`config.mk`:
```
export PLATFORM = ihp-sg13g2
export DESIGN_NAME = dht11_poll_scheduler_flat
export DESIGN_NICKNAME = d
export VERILOG_FILES = /design/src/rtl/dht11_poll_scheduler_if.sv /design/src/rtl/dht11_poll_scheduler.sv /design/src/flat_wrapper.sv
export SDC_FILE = /design/constraint.sdc
export NUM_CORES = 1
export LEC_CHECK = 0
export ABC_AREA = 1
export BUFFER_PORTS_ARGS = -buffer_cell sg13g2_buf_2
export CAP_MARGIN = 20
export CORE_MARGIN = 17
export CORE_UTILIZATION = 60
export CTS_CLUSTER_SIZE = 5
export DETAILED_ROUTE_END_ITERATION = 6
export GPL_TIMING_DRIVEN = 0
export HOLD_SLACK_MARGIN = 0.03
export PLACE_DENSITY_LB_ADDON = 0.1
export SLEW_MARGIN = 25
export SYNTH_ARGS = -nofsm -noshare
export SYNTH_HDL_FRONTEND = slang
export SYNTH_SLANG_ARGS = --single-unit
```
`constraint.sdc`:
```
create_clock -name clk -period 2.9 [get_ports clk]
set_input_delay 0.435 -clock clk [delete_from_list [all_inputs] [get_ports clk]]
set_output_delay 0.435 -clock clk [all_outputs]
set_load 0.01 [all_outputs]
```
`src/rtl/dht11_poll_scheduler_if.sv`:
```
// rtl/dht11_poll_scheduler_if.sv - handshake between the poll scheduler and the dht11 reader
interface dht11_poll_scheduler_if;
    logic       rd_en;
    logic [7:0] rd_humidity;
    logic [7:0] rd_temperature;
    logic       rd_data_ready;

    modport master (
        output rd_en,
        input  rd_humidity,
        input  rd_temperature,
        input  rd_data_ready
    );

    modport slave (
        input  rd_en,
        output rd_humidity,
        output rd_temperature,
        output rd_data_ready
    );
endinterface

```
`src/rtl/dht11_poll_scheduler.sv`:
```
// rtl/dht11_poll_scheduler.sv - DHT11 poll/retry scheduler with held sample and hysteretic alarms
module dht11_poll_scheduler #(
    parameter int unsigned POLL_PERIOD_CYC = 200_000_000,
    parameter int unsigned TIMEOUT_CYC     = 3_000_000,
    parameter int unsigned RETRY_GAP_CYC   = 100_000_000,
    parameter int unsigned MAX_RETRY       = 3,
    parameter int unsigned TEMP_HI         = 8,
    parameter int unsigned TEMP_LO         = 2,
    parameter int unsigned HYST            = 1
) (
    input  logic                          clk,
    input  logic                          rst_n,
    input  logic                          enable_i,
    input  logic                          force_poll_i,
    dht11_poll_scheduler_if.master        rd,
    output logic [7:0]                    humidity_o,
    output logic [7:0]                    temperature_o,
    output logic                          sample_valid_o,
    output logic                          fault_o,
    output logic                          alarm_hi_o,
    output logic                          alarm_lo_o,
    output logic [15:0]                   sample_count_o,
    output logic [7:0]                    err_count_o
);

    typedef enum logic [1:0] {
        S_IDLE    = 2'd0,
        S_ACQUIRE = 2'd1,
        S_GAP     = 2'd2,
        S_WAIT    = 2'd3
    } state_t;

    localparam logic [31:0] TIMEOUT_LAST = 32'(TIMEOUT_CYC - 1);
    localparam logic [31:0] GAP_LAST     = 32'(RETRY_GAP_CYC - 1);
    localparam logic [31:0] POLL_LAST    = 32'(POLL_PERIOD_CYC - 1);
    localparam logic [31:0] RETRY_LIMIT  = 32'(MAX_RETRY);

    // Thresholds widened to 9 bits so TEMP_LO+HYST cannot wrap; clear-high floors at 0.
    localparam logic [8:0] HI_SET = 9'(TEMP_HI);
    localparam logic [8:0] HI_CLR = (TEMP_HI >= HYST) ? 9'(TEMP_HI - HYST) : 9'd0;
    localparam logic [8:0] LO_SET = 9'(TEMP_LO);
    localparam logic [8:0] LO_CLR = 9'(TEMP_LO + HYST);

    state_t      state_q, state_d;
    logic [31:0] timer_q, timer_d;
    logic [7:0]  retry_q, retry_d;
    logic        rd_en_q;
    logic [7:0]  hum_q, hum_d;
    logic [7:0]  temp_q, temp_d;
    logic        sv_q, sv_d;
    logic        fault_q, fault_d;
    logic        hi_q, hi_d;
    logic        lo_q, lo_d;
    logic [15:0] scnt_q, scnt_d;
    logic [7:0]  ecnt_q, ecnt_d;
    logic [8:0]  t9;

    always_comb begin
        state_d = state_q;
        timer_d = timer_q + 32'd1;
        retry_d = retry_q;
        hum_d   = hum_q;
        temp_d  = temp_q;
        sv_d    = 1'b0;
        fault_d = fault_q;
        hi_d    = hi_q;
        lo_d    = lo_q;
        scnt_d  = scnt_q;
        ecnt_d  = ecnt_q;
        t9      = {1'b0, rd.rd_temperature};

        if (!enable_i) begin
            state_d = S_IDLE;
            retry_d = '0;
        end else begin
            case (state_q)
                S_IDLE: state_d = S_ACQUIRE;
                S_ACQUIRE: begin
                    // A good sample on the timeout cycle takes priority over the error path.
                    if (rd.rd_data_ready) begin
                        hum_d   = rd.rd_humidity;
                        temp_d  = rd.rd_temperature;
                        sv_d    = 1'b1;
                        scnt_d  = scnt_q + 16'd1;
                        fault_d = 1'b0;
                        retry_d = '0;
                        if (t9 > HI_SET)       hi_d = 1'b1;
                        else if (t9 <= HI_CLR) hi_d = 1'b0;
                        if (t9 < LO_SET)       lo_d = 1'b1;
                        else if (t9 >= LO_CLR) lo_d = 1'b0;
                        state_d = S_WAIT;
                    end else if (timer_q == TIMEOUT_LAST) begin
                        if (ecnt_q != 8'hFF) ecnt_d = ecnt_q + 8'd1;
                        if ((32'(retry_q) + 32'd1) == RETRY_LIMIT) begin
                            fault_d = 1'b1;
                            retry_d = '0;
                            state_d = S_WAIT;
                        end else begin
                            retry_d = retry_q + 8'd1;
                            state_d = S_GAP;
                        end
                    end
                end
                S_GAP: if (timer_q == GAP_LAST) state_d = S_ACQUIRE;
                S_WAIT: if (timer_q == POLL_LAST || force_poll_i) state_d = S_ACQUIRE;
                default: state_d = S_IDLE;
            endcase
        end

        if (state_d != state_q || state_d == S_IDLE) timer_d = '0;
    end

    always_ff @(posedge clk or negedge rst_n) begin
        if (!rst_n) begin
            state_q <= S_IDLE;
            timer_q <= '0;
            retry_q <= '0;
            rd_en_q <= 1'b0;
            hum_q   <= '0;
            temp_q  <= '0;
            sv_q    <= 1'b0;
            fault_q <= 1'b0;
            hi_q    <= 1'b0;
            lo_q    <= 1'b0;
            scnt_q  <= '0;
            ecnt_q  <= '0;
        end else begin
            state_q <= state_d;
            timer_q <= timer_d;
            retry_q <= retry_d;
            rd_en_q <= (state_d == S_ACQUIRE);
            hum_q   <= hum_d;
            temp_q  <= temp_d;
            sv_q    <= sv_d;
            fault_q <= fault_d;
            hi_q    <= hi_d;
            lo_q    <= lo_d;
            scnt_q  <= scnt_d;
            ecnt_q  <= ecnt_d;
        end
    end

    assign rd.rd_en         = rd_en_q;
    assign humidity_o       = hum_q;
    assign temperature_o    = temp_q;
    assign sample_valid_o   = sv_q;
    assign fault_o          = fault_q;
    assign alarm_hi_o       = hi_q;
    assign alarm_lo_o       = lo_q;
    assign sample_count_o   = scnt_q;
    assign err_count_o      = ecnt_q;

endmodule

```
`src/flat_wrapper.sv`:
```
// flat-port wrapper written by rule: the top's interface ports become plain ports
module dht11_poll_scheduler_flat 
#(
    parameter int unsigned POLL_PERIOD_CYC = 200_000_000,
    parameter int unsigned TIMEOUT_CYC     = 3_000_000,
    parameter int unsigned RETRY_GAP_CYC   = 100_000_000,
    parameter int unsigned MAX_RETRY       = 3,
    parameter int unsigned TEMP_HI         = 8,
    parameter int unsigned TEMP_LO         = 2,
    parameter int unsigned HYST            = 1
)
  (clk, rst_n, enable_i, force_poll_i, humidity_o, temperature_o, sample_valid_o, fault_o, alarm_hi_o, alarm_lo_o, sample_count_o, err_count_o, rd_rd_en, rd_rd_humidity, rd_rd_temperature, rd_rd_data_ready);
  dht11_poll_scheduler_if rd_i ();
  input  logic clk;
  input  logic rst_n;
  input  logic enable_i;
  input  logic force_poll_i;
  output logic [7:0] humidity_o;
  output logic [7:0] temperature_o;
  output logic sample_valid_o;
  output logic fault_o;
  output logic alarm_hi_o;
  output logic alarm_lo_o;
  output logic [15:0] sample_count_o;
  output logic [7:0] err_count_o;
  output wire logic [$bits(rd_i.rd_en)-1:0] rd_rd_en;
  input wire logic [$bits(rd_i.rd_humidity)-1:0] rd_rd_humidity;
  input wire logic [$bits(rd_i.rd_temperature)-1:0] rd_rd_temperature;
  input wire logic [$bits(rd_i.rd_data_ready)-1:0] rd_rd_data_ready;
  assign rd_rd_en = rd_i.rd_en;
  assign rd_i.rd_humidity = rd_rd_humidity;
  assign rd_i.rd_temperature = rd_rd_temperature;
  assign rd_i.rd_data_ready = rd_rd_data_ready;
  dht11_poll_scheduler #(.POLL_PERIOD_CYC(POLL_PERIOD_CYC), .TIMEOUT_CYC(TIMEOUT_CYC), .RETRY_GAP_CYC(RETRY_GAP_CYC), .MAX_RETRY(MAX_RETRY), .TEMP_HI(TEMP_HI), .TEMP_LO(TEMP_LO), .HYST(HYST)) u_core (.clk(clk), .rst_n(rst_n), .enable_i(enable_i), .force_poll_i(force_poll_i), .rd(rd_i), .humidity_o(humidity_o), .temperature_o(temperature_o), .sample_valid_o(sample_valid_o), .fault_o(fault_o), .alarm_hi_o(alarm_hi_o), .alarm_lo_o(alarm_lo_o), .sample_count_o(sample_count_o), .err_count_o(err_count_o));
endmodule
```
After elaboration in Yosys (flattened, before gate mapping)
Cells that the tools add are included.
Cells by class
  $add $sub $neg: 5
  multipliers: 0
  divide/modulo/power cells: 0
  $lt $le $gt $ge: 4
  equal/unequal tests: 12
  shifts and indexed selects: 0
  mux-type cells: 23
  bitwise operators: 1
  reduce and logical (&&, ||, !) cells: 14
Operators by type and width (count)
  $mux 8: 5
  $add 32x1->32 const B: 1
  $eq 32x2->1 const B: 1
  $eq 32x22->1 const B: 1
  $eq 32x27->1 const B: 1
  $eq 32x28->1 const B: 1
  $mux 32: 1
  $add 16x1->16 const B: 1
  $add 8x1->8 const B: 2
  $reduce_and 4->1: 3
  $mux 1: 11
  $mux 2: 5
  $add 8x1->9 const B: 1
  $ge 8x2->1 const B: 1
  $gt 8x4->1 const B: 1
  $le 8x3->1 const B: 1
  $lt 8x2->1 const B: 1
  $ne 8x8->1 const B: 1
  $pmux 2 s4: 1
  $reduce_bool 2->1: 4
  $reduce_and 5->1: 1
  $eq 2x1->1 const B: 2
  $eq 2x2->1 const B: 2
  $logic_not 2->1: 2
  other kinds (7): 8
Storage, ports and cells
  bits in registers: 87
  latch bits: 0
  bits in writable memories: 0
  memory bits (read-only): 0
  memories kept: 0

Depth between registers and ports, before layout
Gate-level depths: netlist of run 1.
  word-level depth: 10
  depth in mapped cells: 18

Least setup slack after synthesis of run 1
Ideal clock, no wire load.
  path type: input to register
  from: in rd_rd_data_ready
  to: reg u_core.scnt_q[15] (netlist: u_core.sample_count_o[15])
  library setup time: 0.124 ns
  arrival time: 1.977 ns
  data required time: 2.776 ns
  path slack: 0.800 ns
  stages on the path: 17
  path buffers: 0
  cell sequence: nand3_1 -> nor2_2 -> nand2_1 -> nor2b_1 -> nand2_1 -> nor2b_2 -> nand2_1 -> nor2b_2 -> nand2_1 -> nor2b_1 -> nand2_1 -> nor2b_1 -> nand2_1 -> nor2b_2 -> nand3_1 -> nor2b_1 -> xor2_1
RTL lines
  start, declared: RTL line flat_wrapper.sv:29  | input wire logic [$bits(rd_i.rd_data_ready)-1:0] rd_rd_data_ready;
  end signal, assigned: RTL line dht11_poll_scheduler.sv:138  | scnt_q <= scnt_d;
  end, declared: RTL line dht11_poll_scheduler.sv:54  | logic [15:0] scnt_q, scnt_d;

Worst setup path in the final report of run 1
  from: reg u_core.retry_q[0]
  to: reg u_core.timer_q[18]
On the way
  longest elaborated chain between the ends: 10
  elaborated cells on any way between the ends: 11
  classes of those cells: add/sub: 1; eq/ne: 2; mux: 6; reduce/logical: 2
RTL lines
  start, declared: RTL line dht11_poll_scheduler.sv:46  | logic [7:0] retry_q, retry_d;
  start signal, assigned: RTL line dht11_poll_scheduler.sv:130  | retry_q <= retry_d;
  $add 8x1->9 *: RTL line dht11_poll_scheduler.sv:94  | if ((32'(retry_q) + 32'd1) == RETRY_LIMIT) begin
  $eq 32x2->1 *: RTL line dht11_poll_scheduler.sv:94
  $mux 1 *: RTL line dht11_poll_scheduler.sv:94
  $mux 2 *: RTL line dht11_poll_scheduler.sv:92  | end else if (timer_q == TIMEOUT_LAST) begin
  $mux 2 *: RTL line dht11_poll_scheduler.sv:80  | if (rd.rd_data_ready) begin
  $pmux 2 s4 *: RTL line dht11_poll_scheduler.sv:76  | case (state_q)
  $mux 2 *: RTL line dht11_poll_scheduler.sv:72  | if (!enable_i) begin
  via u_core.state_d[0]: RTL line dht11_poll_scheduler.sv:44  | state_t state_q, state_d;
  $ne 2x2->1 / $logic_not 2->1 (equally long branches): RTL line dht11_poll_scheduler.sv:110  | if (state_d != state_q || state_d == S_IDLE) timer_d = '0;
  $logic_or 1x1->1 *: RTL line dht11_poll_scheduler.sv:110
  $mux 32 *: RTL line dht11_poll_scheduler.sv:110
  via u_core.timer_d[18]: RTL line dht11_poll_scheduler.sv:45  | logic [31:0] timer_q, timer_d;
  end signal, assigned: RTL line dht11_poll_scheduler.sv:129  | timer_q <= timer_d;
  end, declared: RTL line dht11_poll_scheduler.sv:45
Mark *: on every way through the listed nets, which the timed path passes. The rest lies on a longest branch.
A chain may end at the register's enable or synchronous reset.

==> results of run 1 <==
## layout make-up
class / instances / share of cell area (%)
buffer: 4 / 0.345
clock inverter: 9 / 0.582
timing repair buffer: 85 / 8.73
multi-input combinational: 268 / 31.8
inverter: 49 / 3.21
sequential: 87 / 50.6
clock buffer: 17 / 4.66
## flip-flops by register name, indices dropped and copies added, names as in the netlist
| name | flops |
|---|---|
| u_core.alarm_hi_o | 1 |
| u_core.fault_o | 1 |
| u_core.humidity_o | 8 |
| u_core.sample_valid_o | 1 |
| u_core.temperature_o | 8 |
| u_core.timer_q | 32 |
| u_core.retry_q | 8 |
| u_core.rd.rd_en | 1 |
| u_core.err_count_o | 8 |
| u_core.sample_count_o | 16 |
| u_core.state_q | 2 |
| u_core.alarm_lo_o | 1 |
## cell usage in the layout, fill, tap and decap left out, types with 4 or more instances in the layout
| master | Yosys | routed |
|---|---|---|
| a21oi_1 | 11 | 11 |
| buf_1 | 4 | 24 |
| buf_2 | 0 | 65 |
| buf_8 | 0 | 16 |
| dfrbpq_1 | 87 | 87 |
| inv_1 | 47 | 56 |
| mux2_1 | 16 | 16 |
| nand2_1 | 38 | 38 |
| nand2b_1 | 7 | 7 |
| nand3_1 | 15 | 15 |
| nand4_1 | 15 | 15 |
| nor2_1 | 50 | 50 |
| nor2_2 | 4 | 4 |
| nor2b_1 | 12 | 12 |
| nor2b_2 | 5 | 5 |
| nor3_1 | 37 | 37 |
| nor3_2 | 5 | 5 |
| nor4_1 | 7 | 7 |
| o21ai_1 | 13 | 13 |
| xnor2_1 | 13 | 13 |
| xor2_1 | 11 | 11 |
## routing by layer
layer | wire length [µm] | share of wire (%) | track usage [%]
Metal4 | 257 | 2.1 | 0.0679
Metal3 | 5170 | 43 | 13.1
Metal5 | 14 | 0.12 | 0
Metal2 | 6600 | 55 | 21.3
## logic make-up after synthesis
| logic type | count (synthesis) |
|---|---|
| multiplexers | 16 |
| AO/OA/AOI/OAI | 25 |
| XOR/XNOR | 24 |
| buffers and inverters | 53 |
| AND/OR/NAND/NOR | 203 |
| flip-flops | 87 |
## critical path, cell delays in order, from the launching register on
cell and delay (ps):
dfrbpq_1 240, nand3_1 140, nor2_1 120, nand2_1 100, nor2b_1 100, nand2_1 80, xor2_1 120, inv_1 50
o21ai_1 110, o21ai_1 150, nor2b_1 80, nand2_1 50, nand2_1 50, nor2_1 260, inv_1 110, buf_1 160
buf_1 120, buf_1 160, nor3_1 120
## path summary, 6_finish.rpt
path	startpoint	to	slack, ps	cells past startpoint
worst max-delay path	u_core.retry_q[0]	u_core.timer_q[18]	450	18
worst min-delay path	rd_rd_data_ready	u_core.fault_o	270	2
worst max register to register	u_core.retry_q[0]	u_core.timer_q[18]	450	18
worst min register to register	u_core.sample_count_o[15]	u_core.sample_count_o[15]	280	1
max in group asynchronous	rst_n	u_core.timer_q[21]	1890	4
min in group asynchronous	rst_n	u_core.timer_q[23]	440	2
## through the flow
stage / cells / power [W] / utilization [%] / worst slack, ps / hold slack (ps)
after floorplan: 408 / 0.00191 / - / 800 / 260
after global placement: 473 / 0.00202 / 67.6 / 452 / 266
after detailed placement: 493 / 0.00204 / 68.9 / 437 / 270
after CTS: 519 / 0.00276 / 72.7 / 426 / 254
after global routing: 519 / 0.00284 / 72.7 / 147 / 247
final: 519 / 0.00274 / 72.7 / 449 / 266
## report_power, final
group          total [W]  internal, W  switching [W]
logic           0.000221     0.000113       0.000108
registers        0.00179      0.00175      0.0000450
clock network   0.000728     0.000426       0.000302
total            0.00274      0.00229       0.000455
==> run metrics, run 1 <==
top cell type's share of synthesized area 58.9%; global route overflow 0; Mapped Cells 408; CTS Hold Buffers Added 0; Synth Cell Area 0.00724 mm²; worst rel slew slack 87.8%; # IOs 66; Ys Warns 1; nets 533; FP Rows 28; cts bufs inserted 17; post-synthesis compound-gate area fraction 3.18%; drt first pass iters 4; worst-path fanout max 8; die area 0.0207 mm²; most frequent cells after synthesis dfrbpq_1, nor2_1, inv_1, nand2_1, nor3_1; number of global-route vias before repair 3199; H-tree levels 4; routability cong. 0.507; core area 0.0116 mm²; ant diodes 0; Via density 5.89; pwr dens 326 mW/mm²; Post-DRT Antenna Nets 0; Syn Nets 429; crit path DAT 2650 ps; fraction of layout cells with a size suffix above 1 19.5%; area taken by multi-input logic gates 0.00268 mm²; WL per Instance 23.2 µm; Worst setup SP type register; initial antenna violation count 0; final hold viol count 0; post-synthesis simple-gate area fraction 25.0%; failing checks max-fanout violations; root buf cell buf_4; Post-CTS Repair Setup Buffers 0; via count 3058; fin crit share 84.5%; Clock Skew 5.91 ps; WS Path Type reg -> reg; Synth area leaders dfrbpq_1, nor2_1, nor3_1, mux2_1, nand2_1; first-pass GRT wire length 19400 µm; Overall Global Routing Usage 8.37%; Routed Wire Length 12000 µm; maximum VDD drop 0.00312 V; sequential cell area 0.00426 mm²; Design Area, Final 0.00842 mm²; Unique masters post-synth 26; HP Class in -> reg; Clk Latency, worst-skew pair 340 ps; die width 144 µm; main flop type after synthesis dfrbpq_1; # setup viols final 0; RSZ-0062 raised after global routing false; Initial DRC Count 153; xor/xnor share of the synthesized area 4.81%; pins over their slew limit 0; leakage 240 nW; Reg clk slew, reported paths 30 ps; post_cts resized 0; well tap count 0; FF+latch count, synth 87; starting density of the core 62.5%; PortBufs 65; max-cap violation count 0; CTS tree done; worst-case clock buffer depth 2; die height 144 µm; required time worst endpoint 3100 ps; worst-margin pin slew 306 ps; # fillers 545; setup TNS 0 ps; sequential-to-total area share from yosys stat 58.9%; fin crit period 2450 ps; CTS sink count 87; largest family of logic cells by synthesized area simple AND/OR/NAND/NOR gates; Peak Freq 0.408 GHz; Syn Area/Cell 17.7 µm²; most common cell in the netlist dfrbpq_1; largest area contributor in the netlist dfrbpq_1; mux cell area share after synthesis 4.01%; status finished with violations; Residual DRC 0; pins over their fanout limit 1; Placed Area 0.00798 mm²; Post-DP HPWL 9500 µm; Area Overhead vs Synth 16.2%; largest net degree at the start of global routing 17; kind of end point of the critical path register
No activity file was read; power rests on OpenSTA's default activity.
==> inputs of run 2 (changes only) <==
CORE_UTILIZATION = 56   (was 60)
clock period = 2.4 ns   (was 2.9 ns; I/O delays follow)
==> run metrics, run 2 (same netlist as run 1, synthesis figures left out) <==
max-cap violation count 0 (unchanged); nets 548 (+2.8%); Design Area, Final 0.00855 mm² (+1.6%); Post-DRT Antenna Nets 0 (unchanged); crit-path cells nand3_1, nor3_2, nand4_1, buf_1, nor3_2, nand4_1, nor3_2, nand4_1, buf_4, nor3_2, nand3_1, nand2b_1, nor2b_2; leakage 291 nW (+21%); required time worst endpoint 2620 ps (-480 ps); drt first pass iters 4 (unchanged); Residual DRC 0 (unchanged); DR WL Metal3 5130 µm (-0.68%); worst-case clock buffer depth 2 (unchanged); Worst setup SP type register; CP dominant cell by count nor3_2; Reg clk slew, reported paths 40 ps (about the same); pins over their fanout limit 1 (unchanged); worst-path fanout max 5 (-3); starting density of the core 58.3% (-4.2 points); # IOs 66 (unchanged); Via density 5.90 (+0.15%); worst setup margin 191 ps (-259 ps); status finished with violations; PortBufs 65 (unchanged); FP Rows 29 (+3.6%); CTS tree done; worst hold margin 198 ps (-67.9 ps); kind of end point of the critical path register; WL per Instance 22.9 µm (-1.2%); number of global-route vias before repair 3175 (-0.75%); root buf cell buf_4; CP peak stage delay 280 ps (+20 ps); HP Class in -> reg; maximum VDD drop 0.00770 V (+150%); Area Overhead vs Synth 18.0%; H-tree levels 4 (unchanged); CTS Hold Buffers Added 0 (unchanged); Initial DRC Count 236 (+54%); Critical-path top delay cell nand4_1; WS Path Type reg -> reg; Routed Wire Length 12200 µm (+1.6%); largest net degree at the start of global routing 17 (unchanged); Metal4 WL 310 µm (+21%); Overall Global Routing Usage 7.73% (-0.64 points); cts bufs inserted 17 (unchanged); Placed Area 0.00799 mm² (+0.18%); global route overflow 0 (unchanged); fin crit period 2210 ps (-241 ps); setup TNS 0 ps (unchanged); Post-DP HPWL 9250 µm (-2.6%); failing checks max-fanout violations; pins over their slew limit 0 (unchanged); crit path DAT 2430 ps (-220 ps); final hold viol count 0 (unchanged); ant diodes 0 (unchanged); fraction of layout cells with a size suffix above 1 20.0% (+0.58 points); Reg with most FFs u_core.timer_q; pwr dens 388 mW/mm² (+19%); Peak Freq 0.453 GHz (+11%); worst-margin pin slew 296 ps (-10.1 ps); Clk Latency, worst-skew pair 330 ps (about the same); commonest non-fill, non-tap cells in the layout dfrbpq_1, buf_2, inv_1, nor2_1, nand2_1; commonest non-fill, non-tap cell in the layout dfrbpq_1; fin crit share 92.1% (+7.6 points); via count 3151 (+3.0%); worst rel slew slack 88.2% (+0.40 points); initial antenna violation count 0 (unchanged); # setup viols final 0 (unchanged); die width 148 µm (+2.7%); Largest register FFs 32 (unchanged); routability cong. 0.517 (+1.9%); die area 0.0218 mm² (+5.4%); Metal2 WL 6790 µm (+2.9%); die height 148 µm (+2.7%); CTS sink count 87 (unchanged); core area 0.0124 mm² (+7.2%); Total Power 0.00331 W (+21%); first-pass GRT wire length 19200 µm (-1.1%); pre-CTS setup slack -79.3 ps (-517 ps); Clock Skew 3.83 ps (-2.08 ps); well tap count 0 (unchanged)
[run 2: cell types whose count changed in the layout (fill, tap and decap cells not counted), sizes merged]
cell / previous run / this run
buf: 106 / 121
[run 2: metrics by stage]
| step | utilization [%] | instances |
|---|---|---|
| floorplan | - | 408 |
| global placement | 63.1 | 473 |
| detailed placement | 64.3 | 495 |
| CTS | 67.9 | 521 |
| global route | 68.8 | 534 |
| finish | 68.8 | 534 |
[run 2: cell type report]
class	count	area (µm²)
timing repair buffer	100	855
multi-input combinational	268	2690
inverter	49	270
buffer	4	29.0
fill	585	3870
sequential	87	4260
clock inverter	9	49.0
clock buffer	17	392
[run 2: path summary, 6_finish.rpt]
check / to / cells past startpoint / from / slack (ps)
max: u_core.timer_q[31] / 13 / u_core.timer_q[0] / 190
min: u_core.fault_o / 2 / rd_rd_data_ready / 200
max reg2reg: u_core.timer_q[31] / 13 / u_core.timer_q[0] / 190
min reg2reg: u_core.sample_count_o[10] / 1 / u_core.sample_count_o[10] / 280
max in group asynchronous: u_core.retry_q[2] / 4 / rst_n / 1560
min in group asynchronous: u_core.state_q[0] / 3 / rst_n / 550
[run 2: critical path: cells and delay by family (launching register included)]
kind / cells / cell delay [ps]
and+or+nand+nor: 11 / 1640
buffers and inverters: 2 / 240
DFF: 1 / 210
[run 2: where the power goes]
group	switching, W	internal (W)
clock network	0.000360	0.000514
registers	0.0000540	0.00211
logic	0.000132	0.000141
total	0.000545	0.00277
[run 2: repair_timing]
action,in CTS,in global routing
gates cloned,0,0
pin swaps,0,7
gates resized for setup,1,4
setup endpoints to repair,16,27
setup buffers,0,13
[run 2: per-layer routing]
layer	part of all wire [%]	GRT usage (%)	vias to the layer above
Metal3	42	12.1	62
Metal4	2.5	0.0632	0
Metal1	-	-	1660
Metal2	56	19.6	1429
Metal5	0	0	-
==> inputs of run 3 (changes only) <==
ABC_AREA = not set   (was 1)
CORE_UTILIZATION = 57   (was 56)
HOLD_SLACK_MARGIN = not set   (was 0.03)
==> run metrics, run 3 <==
Area Overhead vs Synth 15.2%; worst hold margin 214 ps (+15.9 ps); Unique masters post-synth 32 (+23%); drt first pass iters 4 (unchanged); reg2reg end u_core.timer_q[26]; Overall Global Routing Usage 8.07% (+0.35 points); fin crit share 79.0% (-13 points); crit path DAT 2110 ps (-320 ps); Peak Freq 0.527 GHz (+17%); Post-CTS Repair Setup Buffers 0 (unchanged); root buf cell buf_4; Metal4 WL 284 µm (-8.4%); ant diodes 0 (unchanged); # IOs 66 (unchanged); sequential-to-total area share from yosys stat 54.9% (-4.0 points); pwr dens 365 mW/mm² (-5.8%); failing checks max-fanout violations; top cell type's share of synthesized area 54.9% (-4.0 points); largest net degree at the start of global routing 17 (unchanged); Clk Latency, worst-skew pair 330 ps (about the same); leakage 312 nW (+7.4%); pins over their slew limit 0 (unchanged); Metal2 WL 6880 µm (+1.3%); starting density of the core 58.9% (+0.63 points); worst path bufs/invs 5 (+3); Top delay family on crit path buffers and inverters; Reg clk slew, reported paths 40 ps (about the same); largest area contributor in the netlist dfrbpq_1; RSZ-0062 raised after global routing false; most frequent cells after synthesis dfrbpq_1, nor2_1, nand2_1, xnor2_1, nor3_1; maximum VDD drop 0.00552 V (-28%); PortBufs 63 (-3.1%); R2R Path Start u_core.timer_q[0]; die width 151 µm (+2.0%); well tap count 0 (unchanged); H-tree levels 4 (unchanged); # setup viols final 0 (unchanged); Initial DRC Count 150 (-36%); first-pass GRT wire length 21000 µm (+9.6%); required time worst endpoint 2610 ps (about the same); Ys Warns 1 (unchanged); pins over their fanout limit 1 (unchanged); max-cap violation count 0 (unchanged); Worst Hold Depth 2 (unchanged); CP Depth 11 (-2); worst-path fanout max 8 (+3); nets 540 (-1.5%); worst rel slew slack 90.0% (+1.8 points); CP peak stage delay 230 ps (-50 ps); Syn Nets 435 (+1.4%); FP Rows 30 (+3.4%); global route overflow 0 (unchanged); FF+latch count, synth 87 (unchanged); DR WL Metal3 5660 µm (+10%); Synth area leaders dfrbpq_1, xnor2_1, mux2_1, xor2_1, nor2_1; Critical-path top delay cell dfrbpq_1; status finished with violations; R2R Setup Slk 500 ps (+310 ps); worst-margin pin slew 250 ps (-45.6 ps); via count 3174 (+0.73%); Post-DP HPWL 9710 µm (+4.9%); Syn Area/Cell 18.8 µm² (+5.7%); start point of the worst hold path rd_rd_humidity[1]; Synth Cell Area 0.00776 mm² (+7.2%); routability cong. 0.517 (+0.15%); initial antenna violation count 0 (unchanged); Post-DRT Antenna Nets 0 (unchanged); cts bufs inserted 17 (unchanged); CTS sink count 87 (unchanged); Hold Path Sink u_core.humidity_o[1]; final hold viol count 0 (unchanged); Mapped Cells 414 (+1.5%); fin crit period 1900 ps (-313 ps); most common cell in the netlist dfrbpq_1; setup TNS 0 ps (unchanged); Worst setup SP type register; Largest register FFs 32 (unchanged); Reg with most FFs u_core.timer_q; worst-case clock buffer depth 2 (unchanged); CTS Hold Buffers Added 0 (unchanged); worst setup path start u_core.timer_q[0]; post_cts resized 0 (-1); commonest non-fill, non-tap cell in the layout dfrbpq_1; CTS tree done; fraction of layout cells with a size suffix above 1 18.4% (-1.6 points); main flop type after synthesis dfrbpq_1; Routed Wire Length 12800 µm (+4.9%); kind of end point of the critical path register; core area 0.0132 mm² (+6.1%); Residual DRC 0 (unchanged); crit-path cells and4_1, buf_2, and4_1, nand4_1, a21o_1, nand4_1, buf_2, buf_1, buf_4, buf_1, nor2_1; HP Class in -> reg; number of global-route vias before repair 3431 (+8.1%); Worst Reg-to-Reg Cells 11 (-2); die area 0.0227 mm² (+4.1%); commonest non-fill, non-tap cells in the layout dfrbpq_1, buf_2, nor2_1, buf_1, nand2_1; WS Path Type reg -> reg; Clock Skew 3.83 ps (-0.000360 ps); WL per Instance 24.4 µm (+6.5%); die height 151 µm (+2.0%); Via density 6.03 (+2.3%)
-- run 3: cell types whose count changed in the layout (fill, tap and decap cells not counted), sizes merged, moves of 9 or more --
cell   previous run  this run
and4              0        12
inv              58        27
nor2             54        36
nor2b            17         7
nor3             42        28
xnor2            13        30
xor2             11        20
-- run 3: kinds of logic after synthesis --
family	after synthesis	share of synthesized area [%]
mux	18	4.21
simple gates	186	22.5
compound gates	32	4.18
flops	87	54.9
xor+xnor	50	9.35
buf+inv	41	4.86
-- run 3: area by class of cell --
cell class / instances / area, µm²
clock buffer: 17 / 392
timing repair buffer: 86 / 738
clock inverter: 9 / 49.0
inverter: 18 / 98.0
multi-input combinational: 286 / 3120
buffer: 23 / 279
fill: 636 / 4230
sequential: 87 / 4260
-- run 3: where the power goes --
group          switching [W]  internal (W)  total [W]
clock               0.000373      0.000514   0.000887
sequential         0.0000473       0.00209    0.00213
combinational       0.000120      0.000126   0.000246
-- run 3: worst max-delay path by stage --
stage                                            to  slack (ps)
after global routing             u_core.timer_q[24]         360
after floorplan           u_core.sample_count_o[14]         820
after CTS                        u_core.timer_q[26]         480
final                            u_core.timer_q[26]         500
after global placement        u_core.err_count_o[6]         730
after detailed placement         u_core.timer_q[26]         500
-- run 3: layer usage --
layer	global-route usage, %	vias to the layer above	share of wire [%]
Metal1	-	1697	-
Metal2	19.7	1435	54
Metal4	0.326	0	2.2
Metal5	0	-	0
Metal3	13.0	42	44
-- run 3: per-stage QoR --
| step | cell area, µm² | util [%] | instances | setup slack (ps) | total power (W) |
|---|---|---|---|---|---|
| final | 8940 | 67.9 | 526 | 504 | 0.00327 |
| after global routing | 8940 | 67.9 | 526 | 358 | 0.00337 |
| after CTS | 8940 | 67.9 | 526 | 484 | 0.00329 |
| after detailed placement | 8500 | 64.5 | 500 | 497 | 0.00240 |
| after global placement | 8340 | 63.3 | 477 | 731 | 0.00239 |
| after floorplan | 7760 | - | 414 | 822 | 0.00226 |
